This design was run with modified .lib files in place of the original ASAP7 PDK's. Gate delays, capacitances and power were changed (see the excerpt below), so these are not the results of the original ASAP7. The PDK's .lef, .gds and wire RC files are unchanged.

$ cat src/rtl/sign_conv_pkg.sv
// Shared mode encoding for the sign_conv_pipe converter and its combinational core.
package sign_conv_pkg;

    typedef enum logic [1:0] {
        MODE_PASS = 2'b00,
        MODE_U2S  = 2'b01,
        MODE_S2U  = 2'b10,
        MODE_ABS  = 2'b11
    } mode_t;

    function automatic mode_t to_mode(input logic [1:0] raw);
        return mode_t'(raw);
    endfunction

endpackage

$ cat src/rtl/sign_conv_if.sv
// Producer-side and consumer-side valid/ready streams of the sign converter.
interface sign_conv_if #(
    parameter int W = 4
);
    logic         in_valid;
    logic         in_ready;
    logic [W-1:0] in_data;
    logic [1:0]   in_mode;
    logic         out_valid;
    logic         out_ready;
    logic [W-1:0] out_data;
    logic         out_sat;

    modport master (
        output in_valid, in_data, in_mode, out_ready,
        input  in_ready, out_valid, out_data, out_sat
    );

    modport slave (
        input  in_valid, in_data, in_mode, out_ready,
        output in_ready, out_valid, out_data, out_sat
    );
endinterface

$ cat src/rtl/sign_conv_core.sv
// Combinational W-bit conversion: (value, mode) -> (converted value, saturation flag).
module sign_conv_core
    import sign_conv_pkg::*;
#(
    parameter int W = 4
) (
    input  logic [W-1:0] in_val,
    input  mode_t        mode,
    output logic [W-1:0] out_val,
    output logic         sat
);

    localparam logic [W-1:0] MAX_POS = {1'b0, {(W-1){1'b1}}};
    localparam logic [W-1:0] ZERO    = {W{1'b0}};
    localparam logic [W-1:0] ONE     = {{(W-1){1'b0}}, 1'b1};

    // The top bit doubles as "above signed max" for U2S and "negative" for S2U/ABS.
    logic neg_s;
    assign neg_s = in_val[W-1];

    // Mode decode; ABS of the most negative value wraps to 2^(W-1), which is a valid unsigned result
    always_comb begin
        out_val = in_val;
        sat     = 1'b0;
        case (mode)
            MODE_PASS: begin
                out_val = in_val;
                sat     = 1'b0;
            end
            MODE_U2S: begin
                if (neg_s) begin
                    out_val = MAX_POS;
                    sat     = 1'b1;
                end else begin
                    out_val = in_val;
                    sat     = 1'b0;
                end
            end
            MODE_S2U: begin
                if (neg_s) begin
                    out_val = ZERO;
                    sat     = 1'b1;
                end else begin
                    out_val = in_val;
                    sat     = 1'b0;
                end
            end
            MODE_ABS: begin
                if (neg_s) begin
                    out_val = (~in_val) + ONE;
                end else begin
                    out_val = in_val;
                end
                sat = 1'b0;
            end
            default: begin
                out_val = in_val;
                sat     = 1'b0;
            end
        endcase
    end

endmodule

$ cat src/rtl/sign_conv_pipe.sv
// Two-stage valid/ready signed/unsigned converter with saturation reporting.
// Define SIGN_CONV_SAT_CNT_EN to add the saturation counter (sat_clr / sat_count).
module sign_conv_pipe
    import sign_conv_pkg::*;
#(
    parameter int W     = 4,
    parameter int CNT_W = 8
) (
    input  logic             clk,
    input  logic             rst_n,
`ifdef SIGN_CONV_SAT_CNT_EN
    input  logic             sat_clr,
    output logic [CNT_W-1:0] sat_count,
`endif
    sign_conv_if.slave       bus
);

    logic         s1_valid_r;
    logic [W-1:0] s1_data_r;
    mode_t        s1_mode_r;
    logic         s2_valid_r;
    logic [W-1:0] s2_data_r;
    logic         s2_sat_r;

    logic [W-1:0] conv_data_s;
    logic         conv_sat_s;
    logic         s2_adv_s;
    logic         in_ready_s;
    logic         s1_load_s;

    // S1 may refill in the same cycle it hands its content to S2.
    assign s2_adv_s   = s1_valid_r && (!s2_valid_r || bus.out_ready);
    assign in_ready_s = !s1_valid_r || s2_adv_s;
    assign s1_load_s  = bus.in_valid && in_ready_s;

    // Stage 1: capture operand and mode on accept, empty when passed on
    always_ff @(posedge clk or negedge rst_n) begin
        if (!rst_n) begin
            s1_valid_r <= 1'b0;
            s1_data_r  <= {W{1'b0}};
            s1_mode_r  <= MODE_PASS;
        end else if (s1_load_s) begin
            s1_valid_r <= 1'b1;
            s1_data_r  <= bus.in_data;
            s1_mode_r  <= to_mode(bus.in_mode);
        end else if (s2_adv_s) begin
            s1_valid_r <= 1'b0;
        end
    end

    sign_conv_core #(
        .W(W)
    ) u_core (
        .in_val  (s1_data_r),
        .mode    (s1_mode_r),
        .out_val (conv_data_s),
        .sat     (conv_sat_s)
    );

    // Stage 2: register converted result; data holds while the consumer stalls
    always_ff @(posedge clk or negedge rst_n) begin
        if (!rst_n) begin
            s2_valid_r <= 1'b0;
            s2_data_r  <= {W{1'b0}};
            s2_sat_r   <= 1'b0;
        end else if (s2_adv_s) begin
            s2_valid_r <= 1'b1;
            s2_data_r  <= conv_data_s;
            s2_sat_r   <= conv_sat_s;
        end else if (s2_valid_r && bus.out_ready) begin
            s2_valid_r <= 1'b0;
        end
    end

    assign bus.in_ready  = in_ready_s;
    assign bus.out_valid = s2_valid_r;
    assign bus.out_data  = s2_data_r;
    assign bus.out_sat   = s2_sat_r;

`ifdef SIGN_CONV_SAT_CNT_EN
    localparam logic [CNT_W-1:0] CNT_MAX = {CNT_W{1'b1}};
    localparam logic [CNT_W-1:0] CNT_ONE = {{(CNT_W-1){1'b0}}, 1'b1};

    logic             out_fire_s;
    logic [CNT_W-1:0] sat_count_r;

    assign out_fire_s = s2_valid_r && bus.out_ready;

    // Saturating count of clamped results delivered; clear beats increment
    always_ff @(posedge clk or negedge rst_n) begin
        if (!rst_n) begin
            sat_count_r <= {CNT_W{1'b0}};
        end else if (sat_clr) begin
            sat_count_r <= {CNT_W{1'b0}};
        end else if (out_fire_s && s2_sat_r && (sat_count_r != CNT_MAX)) begin
            sat_count_r <= sat_count_r + CNT_ONE;
        end
    end

    assign sat_count = sat_count_r;
`endif

endmodule

$ cat src/flat_wrapper.sv
// flat-port wrapper written by rule: the top's interface ports become plain ports
module sign_conv_pipe_flat import sign_conv_pkg::*;
#(
    parameter int W     = 4,
    parameter int CNT_W = 8
)
  (clk, rst_n, bus_in_valid, bus_in_data, bus_in_mode, bus_out_ready, bus_in_ready, bus_out_valid, bus_out_data, bus_out_sat);
  sign_conv_if #(.W(W)) bus_i ();
  input  logic clk;
  input  logic rst_n;
  input wire logic [$bits(bus_i.in_valid)-1:0] bus_in_valid;
  input wire logic [$bits(bus_i.in_data)-1:0] bus_in_data;
  input wire logic [$bits(bus_i.in_mode)-1:0] bus_in_mode;
  input wire logic [$bits(bus_i.out_ready)-1:0] bus_out_ready;
  output wire logic [$bits(bus_i.in_ready)-1:0] bus_in_ready;
  output wire logic [$bits(bus_i.out_valid)-1:0] bus_out_valid;
  output wire logic [$bits(bus_i.out_data)-1:0] bus_out_data;
  output wire logic [$bits(bus_i.out_sat)-1:0] bus_out_sat;
  assign bus_i.in_valid = bus_in_valid;
  assign bus_i.in_data = bus_in_data;
  assign bus_i.in_mode = bus_in_mode;
  assign bus_i.out_ready = bus_out_ready;
  assign bus_in_ready = bus_i.in_ready;
  assign bus_out_valid = bus_i.out_valid;
  assign bus_out_data = bus_i.out_data;
  assign bus_out_sat = bus_i.out_sat;
  sign_conv_pipe #(.W(W), .CNT_W(CNT_W)) u_core (.clk(clk), .rst_n(rst_n), .bus(bus_i));
endmodule
$ cat config.mk
export PLATFORM = asap7
export DESIGN_NAME = sign_conv_pipe_flat
export DESIGN_NICKNAME = d
export VERILOG_FILES = /design/src/rtl/sign_conv_pkg.sv /design/src/rtl/sign_conv_if.sv /design/src/rtl/sign_conv_core.sv /design/src/rtl/sign_conv_pipe.sv /design/src/flat_wrapper.sv
export SDC_FILE = /design/constraint.sdc
export NUM_CORES = 1
export LEC_CHECK = 0
export BUFFER_PORTS_ARGS = -buffer_cell BUFx2_ASAP7_75t_R
export CAP_MARGIN = 20
export CORE_MARGIN = 1.5
export CORE_UTILIZATION = 48
export CORNER = TC
export DETAILED_ROUTE_END_ITERATION = 12
export PLACE_DENSITY = 0.75
export RECOVER_POWER = 25
export SLEW_MARGIN = 20
export SYNTH_ARGS = -nofsm -noshare
export SYNTH_HDL_FRONTEND = slang
export SYNTH_SLANG_ARGS = --single-unit
export TC_NLDM_LIB_FILES = /design/modified/asap7sc7p5t_AO_RVT_TT_nldm_211120.lib /design/modified/asap7sc7p5t_INVBUF_RVT_TT_nldm_220122.lib /design/modified/asap7sc7p5t_OA_RVT_TT_nldm_211120.lib /design/modified/asap7sc7p5t_SIMPLE_RVT_TT_nldm_211120.lib /design/modified/asap7sc7p5t_SEQ_RVT_TT_nldm_220123.lib
$ cat constraint.sdc
# times in ps, capacitances in fF
create_clock -name clk -period 200 [get_ports clk]
set_clock_uncertainty 15 [all_clocks]
set_input_delay 10 -clock clk [delete_from_list [all_inputs] [get_ports clk]]
set_output_delay 10 -clock clk [all_outputs]
set_load 5 [all_outputs]
$ cat asap7_excerpts/config.mk
# Excerpt of asap7/config.mk
# The design's config.mk overrides what is set with ?=.
export DONT_USE_CELLS          = *x1p*_ASAP7* *xp*_ASAP7*
export DONT_USE_CELLS          += SDF* ICG*
export PLACE_DENSITY ?= 0.60
export MIN_ROUTING_LAYER       ?= M2
export MIN_CLK_ROUTING_LAYER   ?= M4
export MAX_ROUTING_LAYER       ?= M7
$ cat asap7_excerpts/tech.lef
# Excerpt of asap7/lef/asap7_tech_1x_201209.lef
LAYER M1
  TYPE ROUTING ;
  DIRECTION VERTICAL ;
  PITCH 0.036 ;
  WIDTH 0.018 ;
END M1
LAYER M2
  TYPE ROUTING ;
  DIRECTION HORIZONTAL ;
  WIDTH 0.018 ;
  PITCH 0.045 0.036 ;
END M2
LAYER M3
  TYPE ROUTING ;
  DIRECTION VERTICAL ;
  PITCH 0.036 ;
  WIDTH 0.018 ;
END M3
LAYER M4
  TYPE ROUTING ;
  DIRECTION HORIZONTAL ;
  PITCH 0.048 ;
  WIDTH 0.024 ;
END M4
LAYER M5
  TYPE ROUTING ;
  DIRECTION VERTICAL ;
  PITCH 0.048 ;
  WIDTH 0.024 ;
END M5
LAYER M6
  TYPE ROUTING ;
  DIRECTION HORIZONTAL ;
  PITCH 0.064 ;
  WIDTH 0.032 ;
END M6
LAYER M7
  TYPE ROUTING ;
  DIRECTION VERTICAL ;
  PITCH 0.064 ;
  WIDTH 0.032 ;
  TYPE ROUTING ;
  DIRECTION VERTICAL ;
END M7
# Excerpt of asap7/lef/asap7sc7p5t_28_R_1x_220121a.lef
SITE asap7sc7p5t
  CLASS CORE ;
  SIZE 0.054 BY 0.270 ;
END asap7sc7p5t
$ cat asap7_excerpts/setRC.tcl
# Excerpt of asap7/setRC.tcl
# kohm/um and fF/um, for estimates until the routed wires are extracted.
set_layer_rc -layer M2 -resistance 4.62311E-02 -capacitance 1.84542E-01
set_layer_rc -layer M3 -resistance 3.63251E-02 -capacitance 1.53955E-01
set_layer_rc -layer M4 -resistance 2.03083E-02 -capacitance 1.89434E-01
set_layer_rc -layer M5 -resistance 1.93005E-02 -capacitance 1.71593E-01
set_layer_rc -layer M6 -resistance 1.18619E-02 -capacitance 1.76146E-01
set_layer_rc -layer M7 -resistance 1.25311E-02 -capacitance 1.47030E-01
set_wire_rc -signal -resistance 3.23151E-02 -capacitance 1.73323E-01
set_wire_rc -clock -resistance 5.13971E-02 -capacitance 1.44549E-01
$ cat asap7_excerpts/modified/cells.lib
/* modified .lib (not the original values) */
/* Excerpt of the modified library that the flow read. Cells: for some kinds of gate, the type with
   the most total area after synthesis (run 1). Some cells of the worst setup path after layout (run
   1) are included. Some of that path's arcs have their delay table, with only the index points near
   the path's slews and loads. Further tables are examples, with their first few index points only.
   All files have the units and conditions of the first. Everything else is left out. */
/* /design/modified/asap7sc7p5t_AO_RVT_TT_nldm_211120.lib (modified) */
library (asap7sc7p5t_AO_RVT_TT_nldm_211120) {
  delay_model : table_lookup;
  capacitive_load_unit (1,ff);
  leakage_power_unit : "1pW";
  time_unit : "1ps";
  voltage_unit : "1V";
  input_threshold_pct_fall : 50;
  input_threshold_pct_rise : 50;
  nom_voltage : 0.7;
  output_threshold_pct_fall : 50;
  output_threshold_pct_rise : 50;
  slew_lower_threshold_pct_fall : 10;
  slew_lower_threshold_pct_rise : 10;
  slew_upper_threshold_pct_fall : 90;
  slew_upper_threshold_pct_rise : 90;
  lu_table_template (delay_template_7x7_x1) {
    variable_1 : input_net_transition;
    variable_2 : total_output_net_capacitance;
  }
  cell (AO21x1_ASAP7_75t_R) {
    area : 0.08748;
    leakage_power () {
      value : 245.093;
    }
    pin (Y) {
      direction : output;
      function : "(A1 * A2) + (B)";
      max_capacitance : 46.08;
      timing () {
        related_pin : "A1";
        timing_sense : positive_unate;
        timing_type : combinational;
        cell_rise (delay_template_7x7_x1) {
          index_1 ("5, 10, 20");
          index_2 ("0.72, 1.44");
          values ( \
            "15.4822, 18.521", \
            "16.511, 19.5483", \
            "18.4006, 21.4412" \
          );
        }
      }
    }
    pin (A1) {
      direction : input;
      capacitance : 0.572706;
    }
    pin (A2) {
      direction : input;
      capacitance : 0.587121;
    }
    pin (B) {
      direction : input;
      capacitance : 0.587859;
    }
  }
}
/* /design/modified/asap7sc7p5t_INVBUF_RVT_TT_nldm_220122.lib (modified) */
library (asap7sc7p5t_INVBUF_RVT_TT_nldm_211120) {
  lu_table_template (delay_template_7x7_x1) {
    variable_1 : input_net_transition;
    variable_2 : total_output_net_capacitance;
  }
  power_lut_template (power_template_7x7_x1) {
    variable_1 : input_transition_time;
    variable_2 : total_output_net_capacitance;
  }
  cell (BUFx3_ASAP7_75t_R) {
    area : 0.08748;
    pin (Y) {
      direction : output;
      function : "A";
      max_capacitance : 92.16;
      timing () {
        related_pin : "A";
        timing_sense : positive_unate;
        timing_type : combinational;
        cell_fall (delay_template_7x7_x1) {
          index_1 ("10, 20, 40");
          index_2 ("1.44, 2.88");
          values ( \
            "17.0496, 19.1268", \
            "20.4809, 22.5399", \
            "26.2526, 28.4186" \
          );
        }
      }
    }
    pin (A) {
      direction : input;
      capacitance : 0.453305;
    }
  }
  cell (BUFx6f_ASAP7_75t_R) {
    area : 0.1458;
    leakage_power () {
      value : 474.756;
    }
    pin (Y) {
      direction : output;
      function : "A";
      max_capacitance : 184.32;
      timing () {
        related_pin : "A";
        timing_sense : positive_unate;
        timing_type : combinational;
        cell_fall (delay_template_7x7_x1) {
          index_1 ("5, 10");
          index_2 ("2.88, 5.76, 11.52");
          values ( \
            "14.7459, 16.837, 20.3336", \
            "16.4478, 18.5407, 22.0443" \
          );
        }
      }
    }
    pin (A) {
      direction : input;
      capacitance : 0.866066;
    }
  }
  cell (INVx1_ASAP7_75t_R) {
    area : 0.04374;
    leakage_power () {
      value : 60.3674;
    }
    pin (Y) {
      direction : output;
      function : "!A";
      max_capacitance : 46.08;
      timing () {
        related_pin : "A";
        timing_sense : negative_unate;
        timing_type : combinational;
        cell_rise (delay_template_7x7_x1) {
          index_1 ("5, 10, 20");
          index_2 ("0.72, 1.44, 2.88");
          values ( \
            "9.25558, 13.1873, 20.8712", \
            "11.6571, 15.5653, 23.1993", \
            "15.5349, 20.4599, 28.3606" \
          );
        }
      }
      internal_power () {
        related_pin : "A";
        rise_power (power_template_7x7_x1) {
          index_1 ("5, 10, 20");
          index_2 ("0.72, 1.44, 2.88");
          values ( \
            "0.168991, 0.173412, 0.176399", \
            "0.161569, 0.165741, 0.167018", \
            "0.158967, 0.161604, 0.166846" \
          );
        }
      }
    }
    pin (A) {
      direction : input;
      capacitance : 0.446348;
    }
  }
}
/* /design/modified/asap7sc7p5t_OA_RVT_TT_nldm_211120.lib (modified) */
library (asap7sc7p5t_OA_RVT_TT_nldm_211120) {
  lu_table_template (delay_template_7x7_x1) {
    variable_1 : input_net_transition;
    variable_2 : total_output_net_capacitance;
  }
  cell (OA211x2_ASAP7_75t_R) {
    area : 0.11664;
    leakage_power () {
      value : 190.135;
    }
    pin (Y) {
      direction : output;
      function : "(A1 * B * C) + (A2 * B * C)";
      max_capacitance : 92.16;
      timing () {
        related_pin : "A1";
        timing_sense : positive_unate;
        timing_type : combinational;
        cell_rise (delay_template_7x7_x1) {
          index_1 ("5, 10, 20");
          index_2 ("1.44, 2.88, 5.76");
          values ( \
            "24.7467, 28.6851, 35.2605", \
            "26.0722, 30.0154, 36.5831", \
            "28.9836, 32.9127, 39.4609" \
          );
        }
      }
    }
    pin (A1) {
      direction : input;
      capacitance : 0.458806;
    }
    pin (A2) {
      direction : input;
      capacitance : 0.485894;
    }
    pin (B) {
      direction : input;
      capacitance : 0.370183;
    }
    pin (C) {
      direction : input;
      capacitance : 0.380187;
    }
  }
}
/* /design/modified/asap7sc7p5t_SIMPLE_RVT_TT_nldm_211120.lib (modified) */
library (asap7sc7p5t_SIMPLE_RVT_TT_nldm_211120) {
  lu_table_template (delay_template_7x7_x1) {
    variable_1 : input_net_transition;
    variable_2 : total_output_net_capacitance;
  }
  power_lut_template (power_template_7x7_x1) {
    variable_1 : input_transition_time;
    variable_2 : total_output_net_capacitance;
  }
  cell (AND2x4_ASAP7_75t_R) {
    area : 0.1458;
    leakage_power () {
      value : 311.556;
    }
    pin (Y) {
      direction : output;
      function : "(A * B)";
      max_capacitance : 184.32;
      timing () {
        related_pin : "A";
        timing_sense : positive_unate;
        timing_type : combinational;
        cell_rise (delay_template_7x7_x1) {
          index_1 ("5, 10");
          index_2 ("2.88, 5.76");
          values ( \
            "16.3926, 19.4826", \
            "17.4343, 20.5304" \
          );
        }
      }
    }
    pin (A) {
      direction : input;
      capacitance : 0.746659;
    }
    pin (B) {
      direction : input;
      capacitance : 0.720084;
    }
  }
  cell (NAND2x1_ASAP7_75t_R) {
    area : 0.08748;
    leakage_power () {
      value : 126.817;
    }
    pin (Y) {
      direction : output;
      function : "(!A) + (!B)";
      max_capacitance : 46.08;
      timing () {
        related_pin : "A";
        timing_sense : negative_unate;
        timing_type : combinational;
        cell_rise (delay_template_7x7_x1) {
          index_1 ("5, 10, 20");
          index_2 ("0.72, 1.44");
          values ( \
            "11.2073, 14.4086", \
            "13.0599, 16.3663", \
            "17.0108, 20.2549" \
          );
        }
      }
    }
    pin (A) {
      direction : input;
      capacitance : 0.821852;
    }
    pin (B) {
      direction : input;
      capacitance : 0.821975;
    }
  }
  cell (NOR2x2_ASAP7_75t_R) {
    area : 0.1458;
    leakage_power () {
      value : 326.611;
    }
    pin (Y) {
      direction : output;
      function : "(!A * !B)";
      max_capacitance : 92.16;
      timing () {
        related_pin : "A";
        timing_sense : negative_unate;
        timing_type : combinational;
        cell_rise (delay_template_7x7_x1) {
          index_1 ("5, 10, 20");
          index_2 ("1.44, 2.88");
          values ( \
            "13.3831, 17.4877", \
            "15.5233, 19.6545", \
            "18.8992, 23.5135" \
          );
        }
      }
      internal_power () {
        related_pin : "B";
        rise_power (power_template_7x7_x1) {
          index_1 ("5, 10, 20");
          index_2 ("1.44, 2.88, 5.76");
          values ( \
            "0.561406, 0.568863, 0.578342", \
            "0.548034, 0.561204, 0.57336", \
            "0.533324, 0.543467, 0.550412" \
          );
        }
      }
    }
    pin (A) {
      direction : input;
      capacitance : 1.40948;
    }
    pin (B) {
      direction : input;
      capacitance : 1.49711;
    }
  }
  cell (OR3x1_ASAP7_75t_R) {
    area : 0.08748;
    leakage_power () {
      value : 160.034;
    }
    pin (Y) {
      direction : output;
      function : "(A) + (B) + (C)";
      max_capacitance : 46.08;
      timing () {
        related_pin : "A";
        timing_sense : positive_unate;
        timing_type : combinational;
        cell_fall (delay_template_7x7_x1) {
          index_1 ("5, 10");
          index_2 ("0.72, 1.44, 2.88");
          values ( \
            "21.369, 24.3525, 29.2826", \
            "22.232, 25.2165, 30.1309" \
          );
        }
      }
    }
    pin (A) {
      direction : input;
      capacitance : 0.449547;
    }
    pin (B) {
      direction : input;
      capacitance : 0.420327;
    }
    pin (C) {
      direction : input;
      capacitance : 0.420544;
    }
  }
  cell (TIEHIx1_ASAP7_75t_R) {
    area : 0.04374;
    leakage_power () {
      value : 1.12235;
    }
    pin (H) {
      direction : output;
      function : "1";
    }
  }
  cell (XNOR2x2_ASAP7_75t_R) {
    area : 0.16038;
    leakage_power () {
      value : 395.017;
    }
    pin (Y) {
      direction : output;
      function : "(A * B) + (!A * !B)";
      max_capacitance : 92.16;
      timing () {
        related_pin : "A";
        timing_sense : positive_unate;
        timing_type : combinational;
        when : "B";
        cell_rise (delay_template_7x7_x1) {
          index_1 ("5, 10, 20");
          index_2 ("1.44, 2.88, 5.76");
          values ( \
            "27.2598, 31.8603, 39.7608", \
            "28.6971, 33.297, 41.199", \
            "31.4956, 36.0803, 43.9529" \
          );
        }
      }
    }
    pin (A) {
      direction : input;
      capacitance : 0.729491;
    }
    pin (B) {
      direction : input;
      capacitance : 0.705261;
    }
  }
}
/* /design/modified/asap7sc7p5t_SEQ_RVT_TT_nldm_220123.lib (modified) */
library (asap7sc7p5t_SEQ_RVT_TT_nldm_220123) {
  lu_table_template (delay_template_7x7) {
    variable_1 : input_net_transition;
    variable_2 : total_output_net_capacitance;
  }
  power_lut_template (passive_power_template_7x1) {
    variable_1 : input_transition_time;
  }
  cell (DFFASRHQNx1_ASAP7_75t_R) {
    area : 0.37908;
    leakage_power () {
      value : 548.255;
    }
    pin (QN) {
      direction : output;
      function : "IQN";
      max_capacitance : 46.08;
      timing () {
        related_pin : "CLK";
        timing_sense : non_unate;
        timing_type : rising_edge;
        cell_fall (delay_template_7x7) {
          index_1 ("10, 20");
          index_2 ("0.72, 1.44");
          values ( \
            "53.4875, 59.2593", \
            "56.8113, 62.5847" \
          );
        }
      }
    }
    pin (CLK) {
      direction : input;
      capacitance : 0.379577;
      internal_power () {
        when : "(!D * !RESETN * !SETN * !QN)";
        rise_power (passive_power_template_7x1) {
          index_1 ("5, 10, 20");
          values ( \
            "0.248323, 0.24562, 0.241082" \
          );
        }
      }
    }
    pin (D) {
      direction : input;
      capacitance : 0.460577;
    }
    pin (RESETN) {
      direction : input;
      capacitance : 0.606628;
    }
    pin (SETN) {
      direction : input;
      capacitance : 0.885149;
    }
    ff (IQN,IQNN) {
      clear : "!SETN";
      clocked_on : "CLK";
      next_state : "!D";
      preset : "!RESETN";
    }
  }
}
# results with the modified .lib
---- Word level (Yosys, flattened, before mapping) ----
Cells that the tools add are included.
Widths: inputs -> output; s select.
operators by class
  add/sub/neg operators ................... 1
  equal/unequal tests ..................... 3
  multiplexer cells ....................... 10
  bitwise logic cells ..................... 1
  reduce and logical (&&, ||, !) cells .... 12
operators by type and width
  cell                 number
  $pmux 4 s4           1
  $mux 3               2
  $mux 1               5
  $add 4x1->4 const B  1
  $eq 2x2->1 const B   2
  $mux 4               1
  $not 4->4            1
  $reduce_bool 2->1    2
  $reduce_or 2->1      2
  $logic_and 1x1->1    3
  $eq 2x1->1 const B   1
  $logic_not 1->1      2
  $logic_not 2->1      1
  $logic_or 1x1->1     2
  $pmux 1 s2           1
word-level totals
  register bits ........................... 13
  bits of input ports ..................... 10
  output and inout port bits .............. 7
  logic and storage cells ................. 33

---- Logic depth before layout (Yosys ltp) ----
Gate-level depths: netlist (run 1).
  word-level depth ........................ 6
  mapped depth ............................ 6

---- Hierarchy ----
A second synthesis (run 1) with hierarchy kept.
second synthesis, totals
  cell total of the unflattened synthesis .. 84
  area total of the unflattened synthesis .. 11.431 sq um
by module, submodules not included
  module          instances  cells an instance  area each (sq um)  sequential area each (sq um)
  sign_conv_pipe  1          59                 8.865              4.928
  sign_conv_core  1          25                 2.566              0.000

---- Least setup slack after synthesis (run 1) ----
Ideal clock, no wire load.
  path type ............................... register to register
  from .................................... reg u_core.s2_valid_r, in the netlist u_core.bus.out_valid
  to ...................................... reg u_core.s2_data_r[1], in the netlist u_core.bus.out_data[1]
  setup time .............................. 26.3 ps
  arrival ................................. 172.7 ps
  path slack .............................. -14.0 ps
  cell stages (with the launch flop) ...... 5
  clock period less this slack ............ 214.0 ps
  cells stage by stage .................... DFFASRHQNx1 -> NOR2x1 -> NOR2x1 -> OA211x2 -> AOI22x1
between the ends
  longest elaborated chain between the ends .. 3
ends and longest elaborated chain
  what                    line                  source
  from (decl)             sign_conv_pipe.sv:21  logic s2_valid_r;
  from (signal assigned)  sign_conv_pipe.sv:63  s2_valid_r <= 1'b0;
  from (signal assigned)  sign_conv_pipe.sv:67  s2_valid_r <= 1'b1;
  from (signal assigned)  sign_conv_pipe.sv:71  s2_valid_r <= 1'b0;
  $logic_not 1->1         sign_conv_pipe.sv:32  assign s2_adv_s = s1_valid_r && (!s2_valid_r || bus.out_ready);
  $logic_or 1x1->1        sign_conv_pipe.sv:32
  $logic_and 1x1->1       sign_conv_pipe.sv:32
  to (signal assigned)    sign_conv_pipe.sv:64  s2_data_r <= {W{1'b0}};
  to (signal assigned)    sign_conv_pipe.sv:68  s2_data_r <= conv_data_s;
  to (decl)               sign_conv_pipe.sv:22  logic [W-1:0] s2_data_r;
Every way passes these cells.
A chain may end at the register's enable or synchronous reset.

---- Final worst setup path (run 1) ----
  from .................................... reg u_core.s2_valid_r, in the netlist u_core.bus.out_valid
  to ...................................... out bus_in_ready
between the ends
  longest elaborated chain between the ends .. 4
ends and longest elaborated chain
  what               line                  source
  $logic_not 1->1    sign_conv_pipe.sv:32
  $logic_or 1x1->1   sign_conv_pipe.sv:32
  $logic_and 1x1->1  sign_conv_pipe.sv:32
  $logic_or 1x1->1   sign_conv_pipe.sv:33  assign in_ready_s = !s1_valid_r || s2_adv_s;
  to (decl)          flat_wrapper.sv:15    output wire logic [$bits(bus_i.in_ready)-1:0] bus_in_ready;
Every way passes these cells.

---- Use of the excerpt's cells after synthesis (run 1) ----
cells by type
  cell              number  total area (sq um)
  DFFASRHQNx1       13      4.928
  NOR2x2            4       0.583
  INVx1             11      0.481
  AO21x1            5       0.437
  BUFx6f            3       0.437
  OA211x2           3       0.350
  NAND2x1           3       0.262
  OR3x1             3       0.262
  XNOR2x2           1       0.160
  AND2x4            1       0.146
  TIEHIx1           1       0.044
  other types (15)  26      2.872
  total             74      10.964

---- Cell delays on the worst setup path of the routed design (run 1) ----
Loads are pin plus wire capacitance. Wire resistance can move a delay away from a plain table lookup.
start of the path
  path type ............................... register to output
  launch clock arrival .................... 35.9 ps
arc by arc
  cell         arc        transitions   input wire delay (ps)  input transition (ps)  load capacitance (fF)  arc delay (ps)  arrival at the output (ps)
  DFFASRHQNx1  CLK -> QN  rise -> fall  0.0                    19.0                   1.32                   61.2            97.2
  BUFx3        A -> Y     fall -> fall  0.0                    26.1                   1.20                   21.9            119.1
  OR3x1        A -> Y     fall -> fall  0.1                    7.4                    1.60                   25.2            144.4
  BUFx3        A -> Y     fall -> fall  0.2                    15.4                   1.56                   19.0            163.6
  BUFx6f       A -> Y     fall -> fall  0.1                    7.8                    5.13                   17.1            180.8
at the end point
  arrival ................................. 181.4 ps
  data required time ...................... 175.0 ps
  path slack .............................. -6.4 ps

# results with the modified .lib
==> impl_results.md, run 1 <==
* Drc violations at 0
* Number of placed cells counting well taps at 144
* Synth cell count leaders: 13 x DFFASRHQNx1, 11 x INVx1, 6 x NOR2x1, 5 x AO21x1
* HP Class: in -> reg
* Final number of setup-violating endpoints at 2
* Final ANT Viol Nets at 0
* Post-layout util at 0.7447
* Mean Syn Cell Area at 0.1482 um^2
* TNS Setup at -6.458 ps
* Fin cells at 172
* Pins Over Slew Limit at 0
* Period utilization at 1.032
* Synth area leader: DFFASRHQNx1
* DPL Wire Length at 148.5 um
* IO Pins at 17
* Buffers added on ports at 16
* Num rows at 17
* Slew headroom at 0.8457
* Max Freq at 4846 MHz
* RSZ-0062 raised after global routing: true
* Worst-Skew Late Latency at 36 ps
* Critical path type: reg -> out
* Part of the Yosys area used for sequential elements at 0.4495
* Die area at 60.51 um^2
* Initial DRT Pass Iterations at 2
* Routed length per instance at 1.192 um
* CP max FO at 2
* Routed via count at 863
* Peak VDD IR at 5440 uV
* Status: complete, but fails checks
* CP startpoint kind: register
* Power Density at 16060 nW/um^2
* Main synth FF type: DFFASRHQNx1
* Final WL at 205 um
* Aggregate global routing overflow at 0
* Fraction of registers with async set/reset at 1.000
* Failing checks: setup timing
* Worst Tran Pin Value at 49.38 ps
* PnR worst setup slack at -6.356 ps
* Top-area cell type share of the netlist area at 0.4495
* TritonCTS buffer count at 3
* Int Power at 182.4 uW
* Leading cell type by number of instances after synthesis: DFFASRHQNx1
* Maximum Capacitance Violations at 0
* DR iter-0 viols at 5
* Seq cells post-synth at 13
* Diode count at 0
* Synthesized area at 10.96 um^2
* Mapped Cells at 74
* Gr usage total at 0.04625
* First-pass GRT wire length at 347 um
* Largest net degree at the start of global routing at 14
* TritonCTS clock tree: built
* CTS Sinks at 13
* Nets at 149
* Pre-CTS setup slack at -3.995 ps
* Longest Clk Path Bufs at 2
* Max H-tree Level at 1
* Fin crit period at 206.4 ps
* CP Data Required Time at 175 ps
* Switching Share at 0.3010
* Die Height at 7.779 um
* Initial Util at 0.5027
* Synth warn at 1
* Largest cells by area after synthesis: DFFASRHQNx1 45%, NOR2x2 5.3%, NOR2x1 4.8%
* Synth cell types at 26
* Sequential share of power at 0.326
* Reg clk slew, reported paths at 19 ps
* Crit path DAT at 181 ps
* Switch Pwr at 78.53 uW
* Layout cell share with drive strength beyond 1 at 0.5580
* Die X at 7.779 um
* Core area at 21.81 um^2
* Vias in the first global route at 870
* Syn-to-layout area delta at 48.14%
* Leakage at 16.99 nW
* Gate power share at 0.477
* Crit path capture type: primary output
* Root buf cell: BUFx2
* GPL Wtd Cong at 0.4742
* Final Hold Viols at 0
* Mean number of vias per cell at 5.017
* Clock power frac at 0.197
* # fillers at 122
## area by class of cell
type                            instances  area [um^2]  area share
Tie cell                               13       0.5686     0.03501
Sequential cell                        13        4.928      0.3034
Multi-Input combinational cell         43        4.709      0.2899
Timing Repair Buffer                   54        4.272      0.2630
Inverter                               11       0.4811     0.02962
Tap cell                               34       0.9914     0.06104
Clock buffer                            4       0.2916     0.01795
## repair_timing
| item | in CTS | in global routing |
|---|---|---|
| cloned | 0 | 0 |
| endpoints found under the hold margin | 21 | 0 |
| setup buffers | 2 | 1 |
| hold buffers | 21 | 0 |
| setup endpoints to repair | 1 | 12 |
| gates resized for setup | 3 | 3 |
| pin swaps | 0 | 2 |
## cells by family after synthesis
logic type             after synthesis  share of synthesized area
AND/OR/NAND/NOR                     23                     0.2168
XOR/XNOR                             1                    0.01463
buffers and inverters               17                     0.1250
AO/OA/AOI/OAI                       19                     0.1902
other                                1                   0.003989
flip-flops                          13                     0.4495
## critical path, cell delays in order (launching register included)
cell         delay [ps]
DFFASRHQNx1          61
BUFx3                22
OR3x1                25
BUFx3                19
BUFx6f               17
## metal layers
layer  GRT usage  routed length (um)  vias to the layer above
M1             -                   -                      352
M2       0.07811                  69                      453
M3        0.1038                 108                       44
M4       0.01596                  16                       14
M5       0.02682                  12                        0
M6             0                   0                        0
M7             0                   0                        -
## cells in the final DEF, fill, tap and decap left out, drive strengths merged
cell	count
AND2	2
AND4	1
AO21	9
AO22	1
AOI21	1
AOI22	2
BUF	58
DFFASRHQN	13
INV	11
NAND2	3
NOR2	10
OA21	1
OA211	3
OAI21	2
OR2	2
OR3	3
OR4	2
TIEHI	13
XNOR2	1
## power by group through the flow
| stage | logic [mW] | registers [mW] | clock network (mW) |
|---|---|---|---|
| floorplan | 0.0833 | 0.0856 | 0 |
| global placement | 0.109 | 0.0862 | 0 |
| detailed placement | 0.110 | 0.0865 | 0 |
| CTS | 0.122 | 0.0850 | 0.0523 |
| global route | 0.129 | 0.0860 | 0.0545 |
| finish | 0.124 | 0.0850 | 0.0515 |
## stage by stage
| step | total power, mW | cell area [um^2] | hold WS (ps) |
|---|---|---|---|
| after CTS | 0.2597 | 16.05 | 4.612 |
| final | 0.2609 | 16.24 | 6.237 |
| after floorplan | 0.1689 | 11.52 | -25.95 |
| after global placement | 0.1953 | 13.98 | -2.606 |
| after global routing | 0.2695 | 16.24 | 3.801 |
| after detailed placement | 0.1968 | 13.98 | -2.464 |
## final timing paths
kind	from	endpoint	slack, ps	depth (start not counted)
max	u_core.bus.out_valid	bus_in_ready	-6	4
min	bus_in_data[3]	u_core.s1_data_r[3]	6	4
max reg2reg	u_core.bus.out_valid	u_core.bus.out_data[1]	-0.1	4
min reg2reg	u_core.bus.out_data[2]	u_core.bus.out_data[2]	39	1
max in group asynchronous	rst_n	u_core.bus.out_data[3]	142	5
min in group asynchronous	rst_n	u_core.s1_data_r[2]	11	5
## flip-flops by register name, summed over array words and instances (netlist names)
signal,cells
u_core.bus.out_valid,1
u_core.s1_valid_r,1
u_core.s1_data_r,4
u_core.s1_mode_r,2
u_core.bus.out_sat,1
u_core.bus.out_data,4
(Power assumes the default switching activity.)
==> inputs of run 2 (changes only) <==
--- a/config.mk
+++ b/config.mk
@@ -7,7 +7,7 @@
 export LEC_CHECK = 0
 export BUFFER_PORTS_ARGS = -buffer_cell BUFx2_ASAP7_75t_R
 export CAP_MARGIN = 20
-export CORE_MARGIN = 1.5
+export CORE_MARGIN = 1.2
 export CORE_UTILIZATION = 48
 export CORNER = TC
 export DETAILED_ROUTE_END_ITERATION = 12
# results with the modified .lib
==> run 2 against run 1 <==
Net effect: the run still ends with setup timing unresolved; register-to-register slack is essentially flat; critical path depth is the same; global-route usage grew 0.71 points; combinational power is essentially flat; utilization grew 1.7 points; flip-flop and latch count is the same; maximum frequency grew 1.3%; non-clock buffer count is the same; sequential power is essentially flat; critical path type unchanged; largest cell class unchanged.
==> impl_results.md, run 2 (synthesis results as in run 1) <==
* Die Height at 7.179 um (was 7.779 um)
* Final instance area at 16.42 um^2 (was 16.24 um^2)
* Root buf cell: BUFx2 (unchanged)
* Leakage at 17.29 nW (was 16.99 nW)
* Post-Place Cell Area at 13.98 um^2 (unchanged)
* Most common cell after layout, fill and taps aside: BUFx2 (unchanged)
* TritonCTS clock tree: built (unchanged)
* Gr usage total at 0.05338 (was 0.04625)
* Num rows at 17 (unchanged)
* Crit path capture type: primary output (unchanged)
* Max Freq at 4909 MHz (was 4846 MHz)
* Routed via count at 853 (was 863)
* CP startpoint kind: register (unchanged)
* Hold WS at 6.133 ps (was 6.237 ps)
* Final number of setup-violating endpoints at 3 (was 2)
* IO Pins at 17 (unchanged)
* Maximum Capacitance Violations at 0 (unchanged)
* R2r worst-path depth at 5 (was 4)
* Status: complete, but fails checks (unchanged)
* WP depth at 4 (unchanged)
* Storage element area at 4.928 um^2 (unchanged)
* Max H-tree Level at 1 (unchanged)
* Die area at 51.54 um^2 (was 60.51 um^2)
* Hold Path Stages at 4 (unchanged)
* GPL Wtd Cong at 0.4721 (was 0.4742)
* Longest Clk Path Bufs at 2 (unchanged)
* Mean number of vias per cell at 4.959 (was 5.017)
* Nets at 149 (unchanged)
* Diode count at 0 (unchanged)
* Reg clk slew, reported paths at 20 ps (was 19 ps)
* Final WL at 192 um (was 205 um)
* PnR worst setup slack at -3.712 ps (was -6.356 ps)
* RSZ-0062 raised after global routing: true (unchanged)
* CP Data Required Time at 175 ps (about the same)
* Period utilization at 1.019 (was 1.032)
* # fillers at 109 (was 122)
* Failing checks: setup timing (unchanged)
* Worst path slowest cell: DFFASRHQNx1 (unchanged)
* HP Class: in -> reg (unchanged)
* Critical path type: reg -> out (unchanged)
* Initial Util at 0.5084 (was 0.5027)
* CP max stage delay at 59 ps (was 61 ps)
* CP cell instances: BUFx3, OR3x1, BUFx3, BUFx6f (unchanged)
* Buffers added on ports at 16 (unchanged)
* Slew headroom at 0.8254 (was 0.8457)
* Routed length per instance at 1.116 um (was 1.192 um)
* Peak VDD IR at 6013 uV (was 5440 uV)
* Multi-input combinational cell area at 4.884 um^2 (was 4.709 um^2)
* Syn-to-layout area delta at 49.74% (was 48.14%)
* CTS Sinks at 13 (unchanged)
* Layout cell share with drive strength beyond 1 at 0.5797 (was 0.5580)
* Largest net degree at the start of global routing at 14 (unchanged)
* Final Hold Viols at 0 (unchanged)
* Initial DRT Pass Iterations at 2 (unchanged)
* First-pass GRT wire length at 348 um (was 347 um)
* TNS Setup at -4.364 ps (was -6.458 ps)
* Power Density at 15980 nW/um^2 (was 16060 nW/um^2)
* Worst Tran Pin Value at 55.86 ps (was 49.38 ps)
* Worst path most repeated cell: BUFx3 (unchanged)
* CP max FO at 2 (unchanged)
* WP buf/inv at 3 (unchanged)
* Commonest cells after routing, fill and taps aside: 39 x BUFx2, 18 x BUFx3, 13 x DFFASRHQNx1, 13 x TIEHIx1, 11 x INVx1 (unchanged)
* Drc violations at 0 (unchanged)
* Fin crit period at 203.7 ps (was 206.4 ps)
* Aggregate global routing overflow at 0 (unchanged)
* Final ANT Viol Nets at 0 (unchanged)
* Pins Over Slew Limit at 0 (unchanged)
* CP delay by family, top: flip-flops (unchanged)
* Worst-Skew Late Latency at 36 ps (about the same)
* DPL Wire Length at 143.4 um (was 148.5 um)
* Vias in the first global route at 912 (was 870)
* TritonCTS buffer count at 3 (unchanged)
* DR iter-0 viols at 11 (was 5)
* Die X at 7.179 um (was 7.779 um)
* Core area at 21.56 um^2 (was 21.81 um^2)
* Crit path DAT at 179 ps (was 181 ps)
## run 2: cell types whose count changed in the layout (fill, tap and decap cells not counted)
cell,previous run,this run
NOR2x2,5,8
NOR2x1,5,2
## run 2: path summary, 6_finish.rpt
kind                                       from                endpoint  slack [ps]
hold reg to reg              u_core.bus.out_sat      u_core.bus.out_sat          38
hold / removal                   bus_in_mode[0]     u_core.s1_mode_r[0]           6
min in group asynchronous                 rst_n  u_core.bus.out_data[1]           9
setup reg to reg           u_core.bus.out_valid  u_core.bus.out_data[2]        -0.6
max in group asynchronous                 rst_n  u_core.bus.out_data[3]         142
setup / recovery           u_core.bus.out_valid            bus_in_ready          -4
## run 2: cell type report
type                            count  share of cell area
Sequential cell                    13              0.3002
Multi-Input combinational cell     43              0.2975
Timing Repair Buffer               54              0.2602
Tap cell                           34             0.06039
Tie cell                           13             0.03464
Inverter                           11             0.02931
Clock buffer                        4             0.01776
## run 2: stage by stage
| step | cells | power (mW) | setup slack, ps | utilization |
|---|---|---|---|---|
| 5_1_grt | 172 | 0.2718 | -10.49 | 0.7613 |
| 6_report | 172 | 0.2624 | -3.712 | 0.7613 |
| 2_1_floorplan | 86 | 0.1689 | -12.74 | - |
| 4_1_cts | 172 | 0.2609 | -3.119 | 0.7539 |
| 3_3_place_gp | 144 | 0.1953 | 1.100 | 0.6484 |
| 3_5_place_dp | 144 | 0.1968 | -2.851 | 0.6484 |
## run 2: metal layers
layer	global-route usage	wire length, um	part of all wire
M3	0.1237	103	0.54
M2	0.09333	66	0.34
M4	0.01966	12	0.063
M7	0	0	0
M6	0	0	0
M5	0.02187	9	0.047
## run 2: timing repair
action | in CTS | in global routing
setup buffers | 3 | 0
pin swaps | 2 | 4
hold endpoints to repair | 21 | 0
endpoints found under the setup margin | 3 | 12
gates resized for setup | 5 | 4
hold buffers | 21 | 0
## run 2: where the power goes
group          total, mW  switching [mW]  internal [mW]
registers         0.0849         0.00966         0.0752
logic              0.126          0.0483         0.0776
clock network     0.0516          0.0211         0.0305
## run 2: worst register-to-register path: stages (launching register included)
cell	delay [ps]
DFFASRHQNx1	59
BUFx3	22
NOR2x2	15
NOR2x2	19
OA211x2	40
AOI22x1	13
==> inputs of run 3 (changes only) <==
--- a/config.mk
+++ b/config.mk
@@ -8,10 +8,10 @@
 export BUFFER_PORTS_ARGS = -buffer_cell BUFx2_ASAP7_75t_R
 export CAP_MARGIN = 20
 export CORE_MARGIN = 1.2
-export CORE_UTILIZATION = 48
+export CORE_UTILIZATION = 45
 export CORNER = TC
 export DETAILED_ROUTE_END_ITERATION = 12
-export PLACE_DENSITY = 0.75
+export PLACE_DENSITY = 0.71
 export RECOVER_POWER = 25
 export SLEW_MARGIN = 20
 export SYNTH_ARGS = -nofsm -noshare
# results with the modified .lib
==> run 3 against run 2 <==
Net effect: maximum frequency shrank 1.4%; the run still ends with setup timing unresolved; flip-flop and latch count stayed put; global-route usage barely moved; routed wire length rose by 8.3%; non-clock buffer count increased by 1; sequential power is essentially flat; worst hold slack lost 1.4 ps; combinational power about the same; final cell count rose by 0.58%.
==> impl_results.md, run 3 (synthesis results as in run 1) <==
* Status: complete, but fails checks (unchanged)
* Failing checks: setup timing (unchanged)
* Initial Util at 0.4915 (was 0.5084)
* WP buf/inv at 3 (unchanged)
* CP Data Required Time at 175 ps (about the same)
* Die Height at 7.336 um (was 7.179 um)
* Max H-tree Level at 1 (unchanged)
* Root buf cell: BUFx2 (unchanged)
* Routed length per instance at 1.202 um (was 1.116 um)
* Switching Share at 0.3022 (was 0.3015)
* PnR worst setup slack at -6.562 ps (was -3.712 ps)
* Launch point of the worst reg-to-reg path: u_core.bus.out_valid (unchanged)
* Largest net degree at the start of global routing at 14 (unchanged)
* Worst setup path start: u_core.bus.out_valid (unchanged)
* CP max FO at 2 (unchanged)
* Maximum Capacitance Violations at 0 (unchanged)
* TNS Setup at -13.73 ps (was -4.364 ps)
* Number of placed cells counting well taps at 144 (unchanged)
* IO Pins at 17 (unchanged)
* GPL Wtd Cong at 0.4745 (was 0.4721)
* Routed via count at 843 (was 853)
* Initial DRT Pass Iterations at 2 (unchanged)
* Critical path type: reg -> out (unchanged)
* Slew headroom at 0.8603 (was 0.8254)
* CP startpoint kind: register (unchanged)
* Worst-Skew Late Latency at 36 ps (about the same)
* Nets at 150 (was 149)
* Gate power share at 0.480 (about the same)
* Int Power at 183.3 uW (about the same)
* Final Hold Viols at 0 (unchanged)
* Worst path most repeated cell: BUFx3 (unchanged)
* Num rows at 17 (unchanged)
* CP cell instances: BUFx3, OR3x1, BUFx3, BUFx6f (unchanged)
* Fin cells at 173 (was 172)
* DPL Wire Length at 145.6 um (was 143.4 um)
* Gr usage total at 0.05383 (was 0.05338)
* Switch Pwr at 79.41 uW (was 79.12 uW)
* Final number of setup-violating endpoints at 5 (was 3)
* Pins Over Slew Limit at 0 (unchanged)
* Die area at 53.82 um^2 (was 51.54 um^2)
* Diode count at 0 (unchanged)
* RSZ-0062 raised after global routing: true (unchanged)
* TritonCTS clock tree: built (unchanged)
* Crit path capture type: primary output (unchanged)
* Hold WS at 4.695 ps (was 6.133 ps)
* Power Density at 16030 nW/um^2 (was 15980 nW/um^2)
* Vias in the first global route at 837 (was 912)
* Drc violations at 0 (unchanged)
* Worst path slowest cell: DFFASRHQNx1 (unchanged)
* First-pass GRT wire length at 356 um (was 348 um)
* Reg clk slew, reported paths at 20 ps (about the same)
* Most common cell after layout, fill and taps aside: BUFx2 (unchanged)
* Syn-to-layout area delta at 49.47% (was 49.74%)
* Layout cell share with drive strength beyond 1 at 0.5827 (was 0.5797)
* Period utilization at 1.033 (was 1.019)
* TritonCTS buffer count at 3 (unchanged)
* Crit path DAT at 182 ps (was 179 ps)
* DR iter-0 viols at 18 (was 11)
* Aggregate global routing overflow at 0 (unchanged)
* Worst Tran Pin Value at 44.70 ps (was 55.86 ps)
* Mean number of vias per cell at 4.873 (was 4.959)
* Longest Clk Path Bufs at 2 (unchanged)
* Sequential share of power at 0.323 (was 0.324)
* CP delay by family, top: flip-flops (unchanged)
* Worst Min Path Start: bus_in_mode[0] (unchanged)
* Fin crit period at 206.6 ps (was 203.7 ps)
* Die X at 7.336 um (was 7.179 um)
* CTS Sinks at 13 (unchanged)
* Commonest cells after routing, fill and taps aside: 39 x BUFx2, 19 x BUFx3, 13 x DFFASRHQNx1, 13 x TIEHIx1, 9 x INVx1 (was 39 x BUFx2, 18 x BUFx3, 13 x DFFASRHQNx1, 13 x TIEHIx1, 11 x INVx1)
* Final WL at 208 um (was 192 um)
* Buffers added on ports at 16 (unchanged)
* HP Class: in -> reg (unchanged)
* Max Freq at 4841 MHz (was 4909 MHz)
* Core area at 22.31 um^2 (was 21.56 um^2)
* Clock power frac at 0.197 (about the same)
* Leakage at 17.26 nW (was 17.29 nW)
* Pre-CTS setup slack at -4.805 ps (was -2.851 ps)
* Peak VDD IR at 5777 uV (was 6013 uV)
* CP max stage delay at 61 ps (was 59 ps)
* Final ANT Viol Nets at 0 (unchanged)
## run 3: cell types whose count changed in the layout (fill, tap and decap cells not counted)
cell	previous run	this run
INVx2	0	2
NOR2x2	8	6
INVx1	11	9
AND2x4	0	1
BUFx3	18	19
NOR2x1	2	4
AND2x6	1	0
## run 3: metal layers
layer,vias up,GRT usage,share of wire,routed length (um)
M7,-,0,0,0
M6,0,0,0,0
M5,0,0.02560,0.053,11
M4,10,0.02414,0.087,18
M3,41,0.1130,0.51,107
M2,438,0.1005,0.34,70
M1,354,-,-,-
## run 3: tightest hold or removal path, stage by stage
cell and delay [ps]:
BUFx2 14, BUFx2 15, BUFx2 15, AO21x1 17
## run 3: what timing repair did
item	in CTS	in global routing
setup buffers	1	3
hold buffers	21	0
hold endpoints to repair	21	0
gates resized for setup	4	4
pin swaps	2	6
endpoints found under the setup margin	4	13
## run 3: final timing paths
| kind | slack, ps | to | cells past startpoint |
|---|---|---|---|
| setup / recovery | -7 | bus_in_ready | 4 |
| hold / removal | 5 | u_core.s1_mode_r[0] | 4 |
| setup reg to reg | -2 | u_core.bus.out_data[2] | 4 |
| hold reg to reg | 38 | u_core.bus.out_sat | 1 |
| max in group asynchronous | 144 | u_core.s1_mode_r[1] | 5 |
| min in group asynchronous | 9 | u_core.bus.out_data[0] | 5 |
## run 3: power groups by stage
stage	clock network (mW)	registers [mW]	logic, mW
CTS	0.0521	0.0850	0.122
global placement	0	0.0862	0.110
finish	0.0517	0.0849	0.126
detailed placement	0	0.0865	0.110
floorplan	0	0.0856	0.0833
global route	0.0541	0.0860	0.132
## run 3: area by class of cell
cell class | count | area, um^2
fill | 112 | 5.919
tap | 34 | 0.9914
inverter | 11 | 0.5103
timing repair buffer | 55 | 4.359
tie | 13 | 0.5686
sequential | 13 | 4.928
multi-input combinational | 43 | 4.739
clock buffer | 4 | 0.2916
## run 3: metrics by stage
| stage | total power [mW] | util | instance area [um^2] |
|---|---|---|---|
| detailed placement | 0.1969 | 0.6268 | 13.98 |
| floorplan | 0.1689 | - | 11.52 |
| finish | 0.2627 | 0.7346 | 16.39 |
| global route | 0.2717 | 0.7346 | 16.39 |
| CTS | 0.2592 | 0.7163 | 15.98 |
| global placement | 0.1959 | 0.6268 | 13.98 |
